`src/rtl/s_to_p_pkg.sv`:
```
// s_to_p_pkg: shared constants and helpers for the parametrised
// serial-to-parallel converter.
//   out_w(in_w, beats)        : assembled word width, IN_W*BEATS
//   cnt_w(beats)              : width of the beat count, $clog2(BEATS+1)
//   lane_idx(k, beats, msb)   : output lane that beat k lands in
package s_to_p_pkg;

  localparam int DEF_IN_W      = 1;
  localparam int DEF_BEATS     = 6;
  localparam bit DEF_MSB_FIRST = 1'b0;

  function automatic int out_w(input int in_w, input int beats);
    return in_w * beats;
  endfunction

  function automatic int cnt_w(input int beats);
    return $clog2(beats + 1);
  endfunction

  // Beat 0 goes to lane 0 (LSB-first) or to the top lane (MSB-first).
  function automatic int unsigned lane_idx(input int unsigned k,
                                           input int unsigned beats,
                                           input bit msb_first);
    return msb_first ? (beats - 1 - k) : k;
  endfunction

endpackage

```
`src/rtl/s_to_p_hold.sv`:
```
// s_to_p_hold: output holding register with valid/ready handoff.
//   clk, rst           : clock, synchronous active-high reset
//   load               : a word closes this cycle (only raised while ready_a=1)
//   word, cnt, last    : word contents to capture on load
//   ready_a            : upstream may advance (no undelivered word, or it leaves now)
//   valid_b/data_b/cnt_b/last_b : held word, stable until valid_b && ready_b
//   ready_b            : consumer accepts the held word
module s_to_p_hold #(
  parameter int OUT_W = 6,
  parameter int CNT_W = 3
) (
  input  logic             clk,
  input  logic             rst,
  input  logic             load,
  input  logic [OUT_W-1:0] word,
  input  logic [CNT_W-1:0] cnt,
  input  logic             last,
  output logic             ready_a,
  output logic             valid_b,
  output logic [OUT_W-1:0] data_b,
  output logic [CNT_W-1:0] cnt_b,
  output logic             last_b,
  input  logic             ready_b
);

  assign ready_a = !valid_b || ready_b;

  // A load in the same cycle as a handoff replaces the word directly, which
  // gives one word every BEATS cycles. Payload is left untouched on a plain
  // handoff so it does not toggle while invalid.
  always_ff @(posedge clk) begin
    if (rst) begin
      valid_b <= 1'b0;
      data_b  <= '0;
      cnt_b   <= '0;
      last_b  <= 1'b0;
    end else if (load) begin
      valid_b <= 1'b1;
      data_b  <= word;
      cnt_b   <= cnt;
      last_b  <= last;
    end else if (ready_b) begin
      valid_b <= 1'b0;
    end
  end

endmodule

```
`src/rtl/s_to_p_param.sv`:
```
// s_to_p_param: packs BEATS beats of IN_W bits into one IN_W*BEATS word.
//   clk, rst        : clock, synchronous active-high reset
//   valid_a, data_a : input beat, accepted when valid_a && ready_a
//   last_a          : beat closes the current word early (zero-padded)
//   ready_a         : beat can be accepted this cycle
//   valid_b, data_b : assembled word with valid/ready handoff
//   cnt_b           : number of valid beats in data_b
//   last_b          : word was closed by last_a before it filled
//   ready_b         : consumer accepts the word
module s_to_p_param
  import s_to_p_pkg::*;
#(
  parameter  int IN_W      = DEF_IN_W,
  parameter  int BEATS     = DEF_BEATS,
  parameter  bit MSB_FIRST = DEF_MSB_FIRST,
  localparam int OUT_W     = out_w(IN_W, BEATS),
  localparam int CNT_W     = cnt_w(BEATS)
) (
  input  logic             clk,
  input  logic             rst,
  input  logic             valid_a,
  input  logic [IN_W-1:0]  data_a,
  input  logic             last_a,
  output logic             ready_a,
  output logic             valid_b,
  output logic [OUT_W-1:0] data_b,
  output logic [CNT_W-1:0] cnt_b,
  output logic             last_b,
  input  logic             ready_b
);

  localparam logic [CNT_W-1:0] K_LAST = CNT_W'(BEATS - 1);

  logic [CNT_W-1:0] k_q;
  logic [OUT_W-1:0] asm_q;
  logic [OUT_W-1:0] word_d;
  logic [CNT_W-1:0] cnt_d;
  logic             accept;
  logic             at_last;
  logic             close;
  logic             last_d;
  int unsigned      lane;

  assign accept  = valid_a && ready_a;
  assign at_last = (k_q == K_LAST);
  assign close   = accept && (at_last || last_a);
  assign lane    = lane_idx(32'(k_q), BEATS, MSB_FIRST);
  assign cnt_d   = k_q + 1'b1;
  // A last_a on the final beat is just a full word.
  assign last_d  = last_a && !at_last;

  // Assembly register with the current beat merged into its lane; this is
  // also the word handed to the holding register on close.
  for (genvar j = 0; j < BEATS; j++) begin : g_lane
    localparam int unsigned LJ = j;
    assign word_d[j*IN_W +: IN_W] = (accept && (lane == LJ)) ? data_a
                                                            : asm_q[j*IN_W +: IN_W];
  end

  // Clearing on close is what zero-pads partial words and keeps bits of one
  // word out of the next.
  always_ff @(posedge clk) begin
    if (rst) begin
      k_q   <= '0;
      asm_q <= '0;
    end else if (close) begin
      k_q   <= '0;
      asm_q <= '0;
    end else if (accept) begin
      k_q   <= k_q + 1'b1;
      asm_q <= word_d;
    end
  end

  s_to_p_hold #(
    .OUT_W(OUT_W),
    .CNT_W(CNT_W)
  ) u_hold (
    .clk    (clk),
    .rst    (rst),
    .load   (close),
    .word   (word_d),
    .cnt    (cnt_d),
    .last   (last_d),
    .ready_a(ready_a),
    .valid_b(valid_b),
    .data_b (data_b),
    .cnt_b  (cnt_b),
    .last_b (last_b),
    .ready_b(ready_b)
  );

endmodule

```
`config.mk`:
```
export PLATFORM = asap7
export DESIGN_NAME = s_to_p_param
export DESIGN_NICKNAME = d
export VERILOG_FILES = /design/src/rtl/s_to_p_pkg.sv /design/src/rtl/s_to_p_hold.sv /design/src/rtl/s_to_p_param.sv
export SDC_FILE = /design/constraint.sdc
export NUM_CORES = 1
export LEC_CHECK = 0
export BUFFER_PORTS_ARGS = -buffer_cell BUFx2_ASAP7_75t_R
export CELL_PAD_IN_SITES_DETAIL_PLACEMENT = 1
export CELL_PAD_IN_SITES_GLOBAL_PLACEMENT = 1
export CORE_MARGIN = 1
export CORE_UTILIZATION = 40
export CORNER = TC
export CTS_BUF_LIST = BUFx4_ASAP7_75t_R BUFx8_ASAP7_75t_R
export CTS_CLUSTER_SIZE = 28
export DETAILED_ROUTE_END_ITERATION = 8
export PLACE_DENSITY = 0.75
export SYNTH_ARGS = -nofsm -noshare
export SYNTH_HDL_FRONTEND = slang
export SYNTH_HIERARCHICAL = 1
export SYNTH_MINIMUM_KEEP_SIZE = 0
export SYNTH_SLANG_ARGS = --single-unit
export TNS_END_PERCENT = 50
```
`constraint.sdc`:
```
# times in ps, capacitances in fF
create_clock -name clk -period 430 [get_ports clk]
set_input_delay 64.5 -clock clk [delete_from_list [all_inputs] [get_ports clk]]
set_output_delay 64.5 -clock clk [all_outputs]
set_load 1 [all_outputs]
```
; ---- After elaboration in Yosys (flattened, before gate mapping)
; Index checks and enable logic that the tools add are counted.
[totals]
regBits = 20
in_bits = 6
output_inout_bits = 12
elab_cells = 36
[classes]
add_sub_neg = 1
eq_ne = 5
n_mux = 8
n_reduce_logical = 16
[ops]
columns = operator, count
row1 = $logic_not A32 Y1, 1
row2 = $logic_and A1 B1 Y1, 9
row3 = $mux W1, 8
row4 = $eq A3 B2 Y1 const B, 2
row5 = $eq A3 B3 Y1 const B, 2
row6 = $add A3 B1 Y3 const B, 1
row7 = $eq A3 B1 Y1 const B, 1
row8 = $logic_not A1 Y1, 2
row9 = $logic_or A1 B1 Y1, 2
row10 = $reduce_bool A2 Y1, 1
row11 = $reduce_or A2 Y1, 1

; ---- Logic depth before layout (Yosys ltp)
; Gate-level depths: netlist (run 1).
[logic_depth]
word_depth = 5
mapped_depth = 8

; ---- Modules after synthesis
; Netlist (run 1), hierarchy kept.
[by_module_without_submodules]
columns = mod, n_inst, cells_each, area_each_um2, seq_area_each_um2
row1 = s_to_p_param, 1, 66, 8.675, 2.624
row2 = s_to_p_hold, 1, 59, 7.130, 3.208

; ---- Worst setup path after synthesis (run 1)
; Ideal clock, no wire load.
[synth_timing]
kind = in2reg
from = input port ready_b
to = register u_hold.data_b[4]
setup_time_ps = 19.0
t_arrival_ps = 242.4
setup_slack_ps = 168.6
stages = 8
n_path_buf = 1
cell_sequence = OR2x2 > BUFx3 > NAND2x2 > OR4x1 > NAND2x1 > OA21x2 > AND2x2 > OA21x2
[synth_between]
elab_chain_len = 4
word_cells_on_any_way = 5
cone_classes = mux (1) / reduce/logical (4)
[synth_rtl]
columns = item, line
row1 = from (decl), s_to_p_param.sv:29  ; input logic ready_b
row2 = $logic_or A1 B1 Y1, s_to_p_hold.sv:26  ; assign ready_a = !valid_b || ready_b;
row3 = via ready_a, s_to_p_param.sv:24  ; output logic ready_a,
row4 = $logic_and A1 B1 Y1, s_to_p_param.sv:44  ; assign accept = valid_a && ready_a;
row5 = $logic_and A1 B1 Y1, s_to_p_param.sv:56  ; assign word_d[j*IN_W +: IN_W] = (accept && (lane == LJ)) ? data_a
row6 = $mux W1, s_to_p_param.sv:56
row7 = via word_d[4], s_to_p_param.sv:36  ; logic [OUT_W-1:0] word_d;
row8 = to (signal assigned), s_to_p_hold.sv:39  ; data_b <= word;
row9 = to (decl), s_to_p_hold.sv:20  ; output logic [OUT_W-1:0] data_b,
; The timed path passes the listed nets, and every way through them passes these cells.
; A chain may end at the register's enable or synchronous reset.

; ---- Worst setup path after layout (run 1)
[layout_timing]
from = register k_q[0]
to = register u_hold.data_b[2]
[layout_between]
elab_chain_len = 3
word_cells_on_any_way = 6
cone_classes = eq/ne (2) / mux (1) / reduce/logical (3)
[layout_rtl]
columns = item, line
row1 = from (decl), s_to_p_param.sv:34  ; logic [CNT_W-1:0] k_q;
row2 = from (signal assigned), s_to_p_param.sv:70  ; k_q <= k_q + 1'b1;
row3 = $eq A3 B3 Y1, s_to_p_param.sv:45  ; assign at_last = (k_q == K_LAST);
row4 = $logic_or A1 B1 Y1, s_to_p_param.sv:46  ; assign close = accept && (at_last || last_a);
row5 = $logic_and A1 B1 Y1, s_to_p_param.sv:46
row6 = via close, s_to_p_param.sv:40  ; logic close;
; The timed path passes the listed nets, and every way through them passes these cells.

==> results of run 1 <==
-- power by group through the flow --
| stage | Combinational, mW | Clock (mW) | Sequential (mW) |
|---|---|---|---|
| 2_1_floorplan | 0.0210 | 0 | 0.0624 |
| 3_3_place_gp | 0.0212 | 0 | 0.0640 |
| 3_5_place_dp | 0.0213 | 0 | 0.0641 |
| 4_1_cts | 0.0214 | 0.0378 | 0.0618 |
| 5_1_grt | 0.0222 | 0.0394 | 0.0619 |
| 6_report | 0.0212 | 0.0369 | 0.0617 |
-- stage by stage --
| step | setup WS [ps] | util (%) | hold WS (ps) |
|---|---|---|---|
| finish | 147 | 48.9 | 28.8 |
| global route | 138 | 48.9 | 28.1 |
| CTS | 147 | 48.9 | 28.4 |
| detailed placement | 144 | 47.5 | 57.3 |
| global placement | 148 | 47.5 | 56.5 |
| floorplan | 169 | - | 54.7 |
-- cell families (layout without fill, tap and decap cells) --
kind of cell / count (synthesis) / in the layout / synth area share (%)
XOR/XNOR: 3 / 3 / 3.14
AO/OA/AOI/OAI: 29 / 29 / 20.4
flip-flops: 20 / 20 / 36.9
AND/OR/NAND/NOR: 50 / 50 / 29.2
buffers and inverters: 23 / 39 / 10.4
-- cell usage in the layout, fill, tap and decap left out, types with 4 or more instances in the layout --
master / instances
DFFHQNx1_ASAP7_75t_R: 20
OA21x2_ASAP7_75t_R: 13
BUFx2_ASAP7_75t_R: 17
NOR2x1_ASAP7_75t_R: 12
AND2x2_ASAP7_75t_R: 15
NAND2x1_ASAP7_75t_R: 6
OA211x2_ASAP7_75t_R: 5
OR4x1_ASAP7_75t_R: 4
INVx1_ASAP7_75t_R: 16
AO21x1_ASAP7_75t_R: 5
OR2x2_ASAP7_75t_R: 4
AOI21x1_ASAP7_75t_R: 4
-- cell type report --
class                           count  area [um2]  area share [%]
Multi-Input combinational cell     82        8.33            46.2
Sequential cell                    20        5.83            32.4
Tap cell                           44        1.28            7.12
Timing Repair Buffer               17        1.24            6.88
Inverter                           18       0.860            4.77
Clock buffer                        4       0.481            2.67
-- per-layer routing --
| layer | up-vias | GRT usage (%) | share of wire, % |
|---|---|---|---|
| M2 | 501 | 11.6 | 46 |
| M5 | 0 | 3.19 | 5.6 |
| M7 | - | 0 | 0 |
| M6 | 0 | 0 | 0 |
| M3 | 37 | 8.19 | 42 |
| M1 | 436 | - | - |
| M4 | 13 | 1.40 | 6.0 |
-- critical path, stage by stage (launching register included) --
cell and delay [ps]:
DFFHQNx1_ASAP7_75t_R 88, INVx1_ASAP7_75t_R 39, AO31x2_ASAP7_75t_R 33, AND2x2_ASAP7_75t_R 55, AND2x2_ASAP7_75t_R 34, OA21x2_ASAP7_75t_R 21
-- flip-flops by register name (all words and copies together), names as in the netlist --
signal,flops
asm_q,6
u_hold/data_b,6
k_q,3
u_hold/cnt_b,3
u_hold/last_b,1
u_hold/valid_b,1
-- how the worst min path moves through the flow --
stage	from	to	slack (ps)	depth (start not counted)
2_1_floorplan	asm_q[5]	asm_q[5]	55	1
3_3_place_gp	asm_q[5]	asm_q[5]	57	1
3_5_place_dp	asm_q[5]	asm_q[5]	57	1
4_1_cts	rst	u_hold/valid_b	28	2
5_1_grt	rst	u_hold/valid_b	28	2
6_report	rst	u_hold/valid_b	29	2
==> reports/metrics.sh, run 1 <==
SWITCHING_POWER_mW=0.0305
POST-CTS-SETUP-BUFFER-COUNT=0
WORST_SETUP_PATH_END_KIND='flip-flop'
STD_CELL_ROWS=22
FIN_CRIT_PS=283
FINALWIRELENGTH_UM=248
SETUP.WORST_PATH.START_CLASS='flip-flop'
PLACED_AREA_UM2=17.5
FLOORPLAN.CORE_AREA_UM2=36.9
ROUTED_VIA_DENSITY=5.34
SYNTH-SEQ-AREA-SHARE_PCT=36.9
CRITPATHARRIVALTIME_PS=326
YOSYS_REGISTER_BITS=20
FLOW.AREA_GROWTH_FROM_SYNTHESIS_PCT=14.0
LAYOUT.FILLER_CELLS=254
CTS_BUFFERS=3
AVGSYNTHCELLAREA_UM2=0.126
PERIOD_SHARE_PCT=65.9
GRT_PASS1_VIAS=953
SYNTH_TOP_CELLS_BY_AREA='DFFHQNx1_ASAP7_75t_R (37%), OA21x2_ASAP7_75t_R (8.4%), AND2x2_ASAP7_75t_R (8.3%)'
DETAIL_ROUTE.WL_PER_CELL_UM=1.34
CRITICAL_PATH_DATA_REQUIRED_TIME_PS=473
FINAL_NETS=148
CLK_PIN_SLEW_WORST_PATHS_PS=22
INITIAL_CORE_UTIL_PCT=42.8
GRTUSAGETOTAL_PCT=4.91
POST_CTS.RESIZED_INSTANCES=0
INTERNAL_POWER_mW=0.0893
LENGTH_IN_CELLS_OF_THE_WORST_REG_TO_REG_PATH=5
SEQPWRFRAC_PCT=51.5
CLOCK_LATENCY_PS=52
TIMING.FINAL.SETUP_VIOLATIONS=0
RRSETUPSLACK_PS=147
CLK_PATH_BUF_DEPTH=2
CTS.ROOT.BUFFER_CELL='BUFx4_ASAP7_75t_R'
SYNTH-MAIN-FF-CELL='DFFHQNx1_ASAP7_75t_R'
GRT_PASS1_WL_UM=417
GP_CONGESTION=0.458
LEAKAGEPOWER_nW=16.2
SYN_NETS=131
TIGHTEST_SLEW_PS=112
GRT_SETUP_UNREPAIRED='no'
DP_CELLS=181
FINAL_ANTENNA_NET_COUNT=0
CRIT-REG2REG-CAPTURE='u_hold/data_b[2]'
SYNTH.LIB_CELLS_USED.DISTINCT=27
SLEW_HEADROOM_PCT=64.8
POST_SYNTH_MOST_FREQUENT_CELLS='DFFHQNx1_ASAP7_75t_R (20), INVx1_ASAP7_75t_R (16), AND2x2_ASAP7_75t_R (15), OA21x2_ASAP7_75t_R (13), NOR2x1_ASAP7_75t_R (12)'
DP.FINAL_HPWL_UM=199
CRIT-REG2REG-LAUNCH='k_q[0]'
DETAILEDROUTE.FIRSTITERATIONVIOLATIONS=37
POWER_PER_CELL_AREA_nW_PER_UM2=6650
ANTENNADIODECOUNT=0
POWER.CLOCK.FRACTION_PCT=30.8
SYNTH-ASYNC-RESET-RATIO_PCT=0
SYNTH.TOP_CELL.AREA_SHARE_PCT=36.9
DIEHEIGHT_UM=8.29
DRV_CAP=0
POWER.SWITCHING_FRACTION_PCT=25.5
CRITICAL_PATH.STARTPOINT='k_q[0]'
RUN_STATUS='complete, no violations'
TOTAL_CONGESTION_OVERFLOW_AFTER_GLOBAL_ROUTING=0
SYNTH_TOP_AREA_CELL='DFFHQNx1_ASAP7_75t_R'
CLOCK_TREE.HTREE_LEVEL_COUNT=1
TNS_PS=0
DIE_WIDTH_UM=8.29
TIMING.CLOCK.SKEW_PS=2.84
SYN-INSTANCE-COUNT=125
PORTBUFFERS=17
DIEAREA_UM2=68.6
CLKSINKCOUNT=20
M4_LENGTH_UM=15
HOLD_CLASS='input pin to flip-flop'
COMBINATIONALPOWERSHARE_PCT=17.7
ROUTE.M3.WL_UM=104
WORST-SETUP-PATH-TYPE='flip-flop to flip-flop'
CRITICAL_PATH.MAX_FANOUT=21
MAXIMUM_NUMBER_OF_PINS_ON_ONE_NET_BEFORE_GLOBAL_ROUTE_REPAIR=22
NETLIST_AREA_UM2=15.8
DETAIL_ROUTE.DRC_VIOLATIONS=0
MOST_FREQUENT_CELL_AFTER_SYNTHESIS='DFFHQNx1_ASAP7_75t_R'
YOSYS_WARNINGS=33
FINAL_LAYOUT_SIZE_SUFFIX_GT1_SHARE_PCT=46.1
M2WIRELENGTH_UM=113
SLEW_VIOLATIONS=0
DRT_FIRST_PASS_ITERS=2
VDD_DROP_MAX_mV=1.77
CRITICAL_PATH.ENDPOINT='u_hold/data_b[2]'
MAXCLOCKFREQUENCY_MHz=3530
CTS_HOLD_BUF=0
NUM_IO_PINS=18
FINALHOLDVIOLATIONS=0
CTS_TREE='built'
POSTLAYOUTCELLAREA_UM2=18.0
POWER.TOTAL_mW=0.120
STDCELL_COUNT=185
DR_TOTAL_VIAS=987
Power figures use the tool's default switching activity.
==> run 2, diff against run 1 <==
--- a/config.mk
+++ b/config.mk
@@ -14,7 +14,7 @@
 export CTS_BUF_LIST = BUFx4_ASAP7_75t_R BUFx8_ASAP7_75t_R
 export CTS_CLUSTER_SIZE = 28
 export DETAILED_ROUTE_END_ITERATION = 8
-export PLACE_DENSITY = 0.75
+export PLACE_DENSITY = 0.77
 export SYNTH_ARGS = -nofsm -noshare
 export SYNTH_HDL_FRONTEND = slang
 export SYNTH_HIERARCHICAL = 1
==> constraint.sdc (replaced) <==
# times in ps, capacitances in fF
create_clock -name clk -period 232 [get_ports clk]
set_input_delay 34.8 -clock clk [delete_from_list [all_inputs] [get_ports clk]]
set_output_delay 34.8 -clock clk [all_outputs]
set_load 1 [all_outputs]
==> run 2 against run 1 <==
Against the previous run: the flow now finishes with violations (negative setup slack); total power is 96% higher; cell count up 9.7%; first-iteration DRC count shrank 51%; worst setup slack lost 150 ps; utilization rose by 5.2 points; die area unchanged; clock skew is 0.66 ps lower; hold slack worse by 15 ps; maximum frequency rose by 18%; sequential power increased by 80%; critical endpoint is now u_hold/data_b[0]; largest power group unchanged.
==> reports/metrics.sh, run 2 (synthesis gave the netlist of run 1 again) <==
RUN_STATUS='complete, but fails checks'  # was complete, no violations
VIOLATIONS='negative setup slack'
DETAIL_ROUTE.WL_PER_CELL_UM=1.40  # was 1.34 um
DIE_WIDTH_UM=8.29  # unchanged
UTILIZATION_AFTER_LAYOUT_PCT=54.0  # was 48.9%
FINALWIRELENGTH_UM=285  # was 248 um
CRITICAL_PATH.MAX_FANOUT=5  # was 21
WORST_SETUP_PATH_END_KIND='flip-flop'  # unchanged
STD_CELL_ROWS=22  # unchanged
SLOWEST_STAGE='DFFHQNx1_ASAP7_75t_R'  # unchanged
PERIOD_SHARE_PCT=103  # was 65.9%
GP_CONGESTION=0.458  # about the same
TIMING.CLOCK.SKEW_PS=2.18  # was 2.84 ps
CLKSINKCOUNT=20  # unchanged
GRTUSAGETOTAL_PCT=5.33  # was 4.91%
INITIAL_CORE_UTIL_PCT=42.8  # unchanged
FLOORPLAN.CORE_AREA_UM2=36.9  # unchanged
CLOCK_TREE.HTREE_LEVEL_COUNT=1  # unchanged
LEAKAGEPOWER_nW=19.4  # was 16.2 nW
FINALHOLDVIOLATIONS=0  # unchanged
STDCELL_COUNT=203  # was 185
TIMING.CRITICAL_PATH.CELLS='OR2x2 > AND2x2 > BUFx3 > AND5x1 > AOI21x1 > AND2x2 > OA21x2'  # was INVx1 > AO31x2 > AND2x2 > AND2x2 > OA21x2
DR_TOTAL_VIAS=1118  # was 987
CLOCK_LATENCY_PS=52  # about the same
ROUTED_VIA_DENSITY=5.51  # was 5.34
CP_COMMON_CELL='AND2x2_ASAP7_75t_R'  # unchanged
CTS_BUFFERS=3  # unchanged
VDD_DROP_MAX_mV=3.12  # was 1.77 mV
TNS_PS=-20.5  # was 0 ps
POWER.TOTAL_mW=0.235  # was 0.120 mW
DETAILEDROUTE.FIRSTITERATIONVIOLATIONS=18  # was 37
PLACE_WS_PS=-12.7  # was 144 ps
WHS_PS=14.0  # was 28.8 ps
MAXIMUM_NUMBER_OF_PINS_ON_ONE_NET_BEFORE_GLOBAL_ROUTE_REPAIR=17  # was 22
DIEHEIGHT_UM=8.29  # unchanged
DP_CELLS=196  # was 181
LAYOUT.CELLS.MOST_COMMON_LIST='DFFHQNx1_ASAP7_75t_R (20), BUFx2_ASAP7_75t_R (18), INVx1_ASAP7_75t_R (16)'  # was DFFHQNx1_ASAP7_75t_R (20), BUFx2_ASAP7_75t_R (17), INVx1_ASAP7_75t_R (16)
SLEW_HEADROOM_PCT=78.9  # was 64.8%
ANTENNADIODECOUNT=0  # unchanged
CP_TOP_FAMILY='simple AND/OR/NAND/NOR gates'  # unchanged
FIN_CRIT_PS=240  # was 283 ps
FINAL_NETS=166  # was 148
DETAIL_ROUTE.DRC_VIOLATIONS=0  # unchanged
GRT_PASS1_VIAS=1095  # was 953
DRV_CAP=0  # unchanged
FLOW.AREA_GROWTH_FROM_SYNTHESIS_PCT=26.1  # was 14.0%
TOTAL_CONGESTION_OVERFLOW_AFTER_GLOBAL_ROUTING=0  # unchanged
CTS_TREE='built'  # unchanged
CLK_PATH_BUF_DEPTH=2  # unchanged
WORST-SETUP-PATH-TYPE='flip-flop to flip-flop'  # unchanged
DIEAREA_UM2=68.6  # unchanged
TIMING.FINAL.SETUP_VIOLATIONS=7  # was 0
PLACED_AREA_UM2=19.1  # was 17.5 um2
MAXCLOCKFREQUENCY_MHz=4170  # was 3530 MHz
CRITPATHARRIVALTIME_PS=291  # was 326 ps
CRITICAL_PATH_DATA_REQUIRED_TIME_PS=283  # was 473 ps
LAYOUT.FILLER_CELLS=280  # was 254
FINAL_LAYOUT_SIZE_SUFFIX_GT1_SHARE_PCT=52.2  # was 46.1%
CRIT_BUF_INV=1  # unchanged
GRT_SETUP_UNREPAIRED='yes'  # was no
CP_SLOWEST_STAGE_DELAY_PS=56  # was 88 ps
DRT_FIRST_PASS_ITERS=2  # unchanged
PORTBUFFERS=17  # unchanged
NUM_IO_PINS=18  # unchanged
TIGHTEST_SLEW_PS=67.6  # was 112 ps
CTS.ROOT.BUFFER_CELL='BUFx4_ASAP7_75t_R'  # unchanged
GRT_PASS1_WL_UM=466  # was 417 um
POSTLAYOUTCELLAREA_UM2=19.9  # was 18.0 um2
SLEW_VIOLATIONS=0  # unchanged
POWER_PER_CELL_AREA_nW_PER_UM2=11800  # was 6650 nW/um2
LAYOUT_TOP_REGISTERS='asm_q (6), u_hold/data_b (6)'  # unchanged
FINAL_ANTENNA_NET_COUNT=0  # unchanged
DP.FINAL_HPWL_UM=222  # was 199 um
FINAL.SETUP.WORST_SLACK_PS=-7.95  # was 147 ps
CLK_PIN_SLEW_WORST_PATHS_PS=22  # about the same
SETUP.WORST_PATH.START_CLASS='flip-flop'  # unchanged
HOLD_CLASS='input pin to flip-flop'  # unchanged
LAYOUT_COMMONEST_CELL='DFFHQNx1_ASAP7_75t_R'  # unchanged
## run 2: worst reg2reg max path, delay by kind of cell (launching register included)
kind                   cells  stage delay (ps)
buffers and inverters      1               21
DFF                        1               56
AOI/OAI and AO/OA          2               34
and+or+nand+nor            4              128
## run 2: power breakdown
group	internal (mW)	switching (mW)	total [mW]
clock network	0.0378	0.0314	0.0692
logic	0.0289	0.0256	0.0544
registers	0.108	0.00344	0.111
total	0.174	0.0604	0.235
## run 2: cell type report
| class | count | area, um2 | area share [%] |
|---|---|---|---|
| flip-flops and latches | 20 | 5.83 | 29.3 |
| repair buffers | 35 | 3.09 | 15.5 |
| multi-input cells | 82 | 8.38 | 42.1 |
| well taps | 44 | 1.28 | 6.44 |
| clock buffers | 4 | 0.481 | 2.41 |
| inverters | 18 | 0.860 | 4.32 |
## run 2: final timing paths
kind                      endpoint  slack, ps  depth (start not counted)            from
setup reg to reg  u_hold/data_b[0]         -8                          7  u_hold/valid_b
hold reg to reg           asm_q[5]         59                          1        asm_q[5]
setup / recovery  u_hold/data_b[0]         -8                          7  u_hold/valid_b
hold / removal            asm_q[1]         14                          3             rst
## run 2: what timing repair did
item,CTS,global route
resized for setup,0,1
setup buffers,2,0
pin swaps,6,1
cloned,0,0
hold endpoints to repair,2,0
hold buffers,1,0
setup endpoints to repair,9,11
## run 2: routing by layer
metal | share of wire [%] | routed length (um) | track usage [%]
M6 | 0 | 0 | 0
M3 | 46 | 131 | 10.5
M4 | 6.3 | 18 | 1.58
M7 | 0 | 0 | 0
M5 | 4.6 | 13 | 2.24
M2 | 42 | 121 | 11.6
==> run 3, diff against run 2 <==
--- a/config.mk
+++ b/config.mk
@@ -9,12 +9,12 @@
 export CELL_PAD_IN_SITES_DETAIL_PLACEMENT = 1
 export CELL_PAD_IN_SITES_GLOBAL_PLACEMENT = 1
 export CORE_MARGIN = 1
-export CORE_UTILIZATION = 40
+export CORE_UTILIZATION = 41
 export CORNER = TC
 export CTS_BUF_LIST = BUFx4_ASAP7_75t_R BUFx8_ASAP7_75t_R
 export CTS_CLUSTER_SIZE = 28
 export DETAILED_ROUTE_END_ITERATION = 8
-export PLACE_DENSITY = 0.77
+export PLACE_DENSITY = 0.79
 export SYNTH_ARGS = -nofsm -noshare
 export SYNTH_HDL_FRONTEND = slang
 export SYNTH_HIERARCHICAL = 1
==> run 3 against run 2 <==
Against the previous run: the run still ends with negative setup slack unresolved; maximum frequency rose by 0.97%; cell area fell by 2.3%; utilization fell by 0.80 points; critical path depth did not move; first-iteration DRC count fell by 50%; routed wire length fell by 2.5%; worst setup slack improved by 2.3 ps; critical endpoint is now u_hold/data_b[4]; global-route usage rose by 0.33 points; cell count fell by 2.0%.
==> reports/metrics.sh, run 3 (synthesis gave the netlist of run 1 again) <==
CRITPATHARRIVALTIME_PS=279  # was 291 ps
DIEAREA_UM2=67.4  # was 68.6 um2
POST-CTS-SETUP-BUFFER-COUNT=0  # was 2
WORST-SETUP-PATH-TYPE='flip-flop to flip-flop'  # unchanged
CLKSINKCOUNT=20  # unchanged
CRIT-REG2REG-CAPTURE='u_hold/data_b[4]'  # was u_hold/data_b[0]
GROUTE.LAYER.M2.USAGE_PCT=11.9  # was 11.6%
RUN_STATUS='complete, but fails checks'  # unchanged
CRITICAL_PATH.MAX_FANOUT=6  # was 5
HOLD_DEPTH=3  # unchanged
ROUTED_VIA_DENSITY=5.41  # was 5.51
GRTUSAGETOTAL_PCT=5.65  # was 5.33%
CLK_PIN_SLEW_WORST_PATHS_PS=23  # was 22 ps
DETAIL_ROUTE.DRC_VIOLATIONS=0  # unchanged
RRSETUPSLACK_PS=-6  # was -8 ps
LEAKAGEPOWER_nW=18.6  # was 19.4 nW
GRT_SETUP_UNREPAIRED='yes'  # unchanged
NUM_IO_PINS=18  # unchanged
CRIT-REG2REG-LAUNCH='u_hold/valid_b'  # unchanged
DETAILEDROUTE.FIRSTITERATIONVIOLATIONS=9  # was 18
FINALWIRELENGTH_UM=278  # was 285 um
TIMING.FINAL.SETUP_VIOLATIONS=5  # was 7
DETAIL_ROUTE.WL_PER_CELL_UM=1.40  # about the same
TIMING.CRITICAL_PATH.CELLS='OR2x2 > NAND2x2 > OR4x1 > NAND2x1 > OA21x2 > AND2x2 > OA21x2'  # was OR2x2 > AND2x2 > BUFx3 > AND5x1 > AOI21x1 > AND2x2 > OA21x2
LAYOUT.CELLS.MOST_COMMON_LIST='DFFHQNx1_ASAP7_75t_R (20), BUFx2_ASAP7_75t_R (18), INVx1_ASAP7_75t_R (16)'  # unchanged
CLOCK_TREE.HTREE_LEVEL_COUNT=1  # unchanged
FLOW.AREA_GROWTH_FROM_SYNTHESIS_PCT=23.2  # was 26.1%
FINAL_ANTENNA_NET_COUNT=0  # unchanged
DRV_CAP=0  # unchanged
MAXIMUM_NUMBER_OF_PINS_ON_ONE_NET_BEFORE_GLOBAL_ROUTE_REPAIR=15  # was 17
WORST_SETUP_PATH_END_KIND='flip-flop'  # unchanged
FINAL_NETS=162  # was 166
HOLD_CLASS='input pin to flip-flop'  # unchanged
USE_M4_PCT=1.97  # was 1.58%
LENGTH_IN_CELLS_OF_THE_WORST_REG_TO_REG_PATH=7  # unchanged
GROUTE.LAYER.M3.USAGE_PCT=11.2  # was 10.5%
GRT_PASS1_WL_UM=479  # was 466 um
FINALHOLDVIOLATIONS=0  # unchanged
PERIOD_SHARE_PCT=102  # was 103%
VDD_DROP_MAX_mV=3.16  # was 3.12 mV
STD_CELL_ROWS=22  # unchanged
UTILIZATION_AFTER_LAYOUT_PCT=53.2  # was 54.0%
SLEW_VIOLATIONS=0  # unchanged
FINAL.SETUP.WORST_SLACK_PS=-5.63  # was -7.95 ps
SLEW_HEADROOM_PCT=78.8  # was 78.9%
TIMING.CLOCK.SKEW_PS=2.79  # was 2.18 ps
CP_COMMON_CELL='OA21x2_ASAP7_75t_R'  # was AND2x2_ASAP7_75t_R
TIMING.HOLD.WORST_ENDPOINT='u_hold/valid_b'  # was asm_q[1]
GRT_BUSIEST_LAYER='M2'  # unchanged
CTS_BUFFERS=3  # unchanged
CTS_TREE='built'  # unchanged
ANTENNADIODECOUNT=0  # unchanged
VIOLATIONS='negative setup slack'  # unchanged
DRT_FIRST_PASS_ITERS=2  # unchanged
FINAL_LAYOUT_SIZE_SUFFIX_GT1_SHARE_PCT=51.0  # was 52.2%
TIGHTEST_SLEW_PS=67.8  # was 67.6 ps
DP.FINAL_HPWL_UM=229  # was 222 um
PORTBUFFERS=17  # unchanged
INITIAL_CORE_UTIL_PCT=43.2  # was 42.8%
TOTAL_CONGESTION_OVERFLOW_AFTER_GLOBAL_ROUTING=0  # unchanged
LAYOUT_TOP_REGISTERS='asm_q (6), u_hold/data_b (6)'  # unchanged
ROUTE.M3.WL_UM=131  # unchanged
POWER_PER_CELL_AREA_nW_PER_UM2=11900  # was 11800 nW/um2
FLOORPLAN.CORE_AREA_UM2=36.6  # was 36.9 um2
DR_TOTAL_VIAS=1077  # was 1118
GP_CONGESTION=0.458  # about the same
MAXCLOCKFREQUENCY_MHz=4210  # was 4170 MHz
M2WIRELENGTH_UM=118  # was 121 um
CP_SLOWEST_STAGE_DELAY_PS=58  # was 56 ps
LAYOUT_COMMONEST_CELL='DFFHQNx1_ASAP7_75t_R'  # unchanged
M4_LENGTH_UM=14  # was 18 um
GRT_PASS1_VIAS=1125  # was 1095
DIEHEIGHT_UM=8.21  # was 8.29 um
SETUP.WORST_PATH.START_CLASS='flip-flop'  # unchanged
CLOCK_LATENCY_PS=52  # about the same
POWER.TOTAL_mW=0.232  # was 0.235 mW
CRITICAL_PATH_DATA_REQUIRED_TIME_PS=273  # was 283 ps
CLK_PATH_BUF_DEPTH=2  # unchanged
DIE_WIDTH_UM=8.21  # was 8.29 um
CRITICAL_PATH.STARTPOINT='u_hold/valid_b'  # unchanged
MIN-DELAY-START='rst'  # unchanged
SLOWEST_STAGE='DFFHQNx1_ASAP7_75t_R'  # unchanged
FIN_CRIT_PS=238  # was 240 ps
CTS.ROOT.BUFFER_CELL='BUFx4_ASAP7_75t_R'  # unchanged
## run 3: critical path: cells and delay by family, from the launching register on
| family | cells | cell delay [ps] |
|---|---|---|
| flops | 1 | 58 |
| compound gates | 2 | 43 |
| simple gates | 5 | 125 |
## run 3: what timing repair did
action	CTS	global route
pin swaps	1	0
gates resized for setup	1	0
hold buffers	1	0
endpoints found under the setup margin	8	6
hold endpoints to repair	1	0
## run 3: metal layers
| layer | part of all wire [%] | up-vias |
|---|---|---|
| M1 | - | 465 |
| M2 | 42 | 565 |
| M3 | 47 | 36 |
| M4 | 5.0 | 11 |
| M5 | 4.7 | 0 |
| M6 | 0 | 0 |
| M7 | 0 | - |
## run 3: worst max-delay path by stage
| stage | slack [ps] | endpoint | depth (start not counted) |
|---|---|---|---|
| after global routing | -13 | u_hold/data_b[4] | 7 |
| final | -6 | u_hold/data_b[4] | 7 |
| after CTS | -6 | u_hold/data_b[4] | 7 |
| after global placement | -4 | u_hold/data_b[4] | 7 |
| after floorplan | -17 | u_hold/data_b[4] | 8 |
| after detailed placement | -12 | u_hold/data_b[4] | 7 |
## run 3: per-stage QoR
step / setup slack (ps) / area (um2) / hold slack (ps) / instances / TNS, ps
floorplan: -16.8 / 15.9 / 29.5 / 125 / -56.1
global placement: -3.87 / 18.9 / 56.8 / 194 / -20.0
detailed placement: -11.8 / 18.9 / 56.4 / 194 / -56.4
CTS: -6.10 / 19.5 / 14.5 / 199 / -19.2
global route: -12.8 / 19.5 / 14.0 / 199 / -55.2
finish: -5.63 / 19.5 / 13.8 / 199 / -18.1
## run 3: cell type report
cell class              instances  area [um2]
repair buffers                 31        2.62
multi-input cells              82        8.38
well taps                      44        1.28
clock buffers                   4       0.481
inverters                      18       0.860
flip-flops and latches         20        5.83
fillers                       280        17.1
## run 3: where the power goes
group / internal [mW] / switching [mW]
clock: 0.0378 / 0.0318
sequential: 0.108 / 0.00335
combinational: 0.0269 / 0.0248
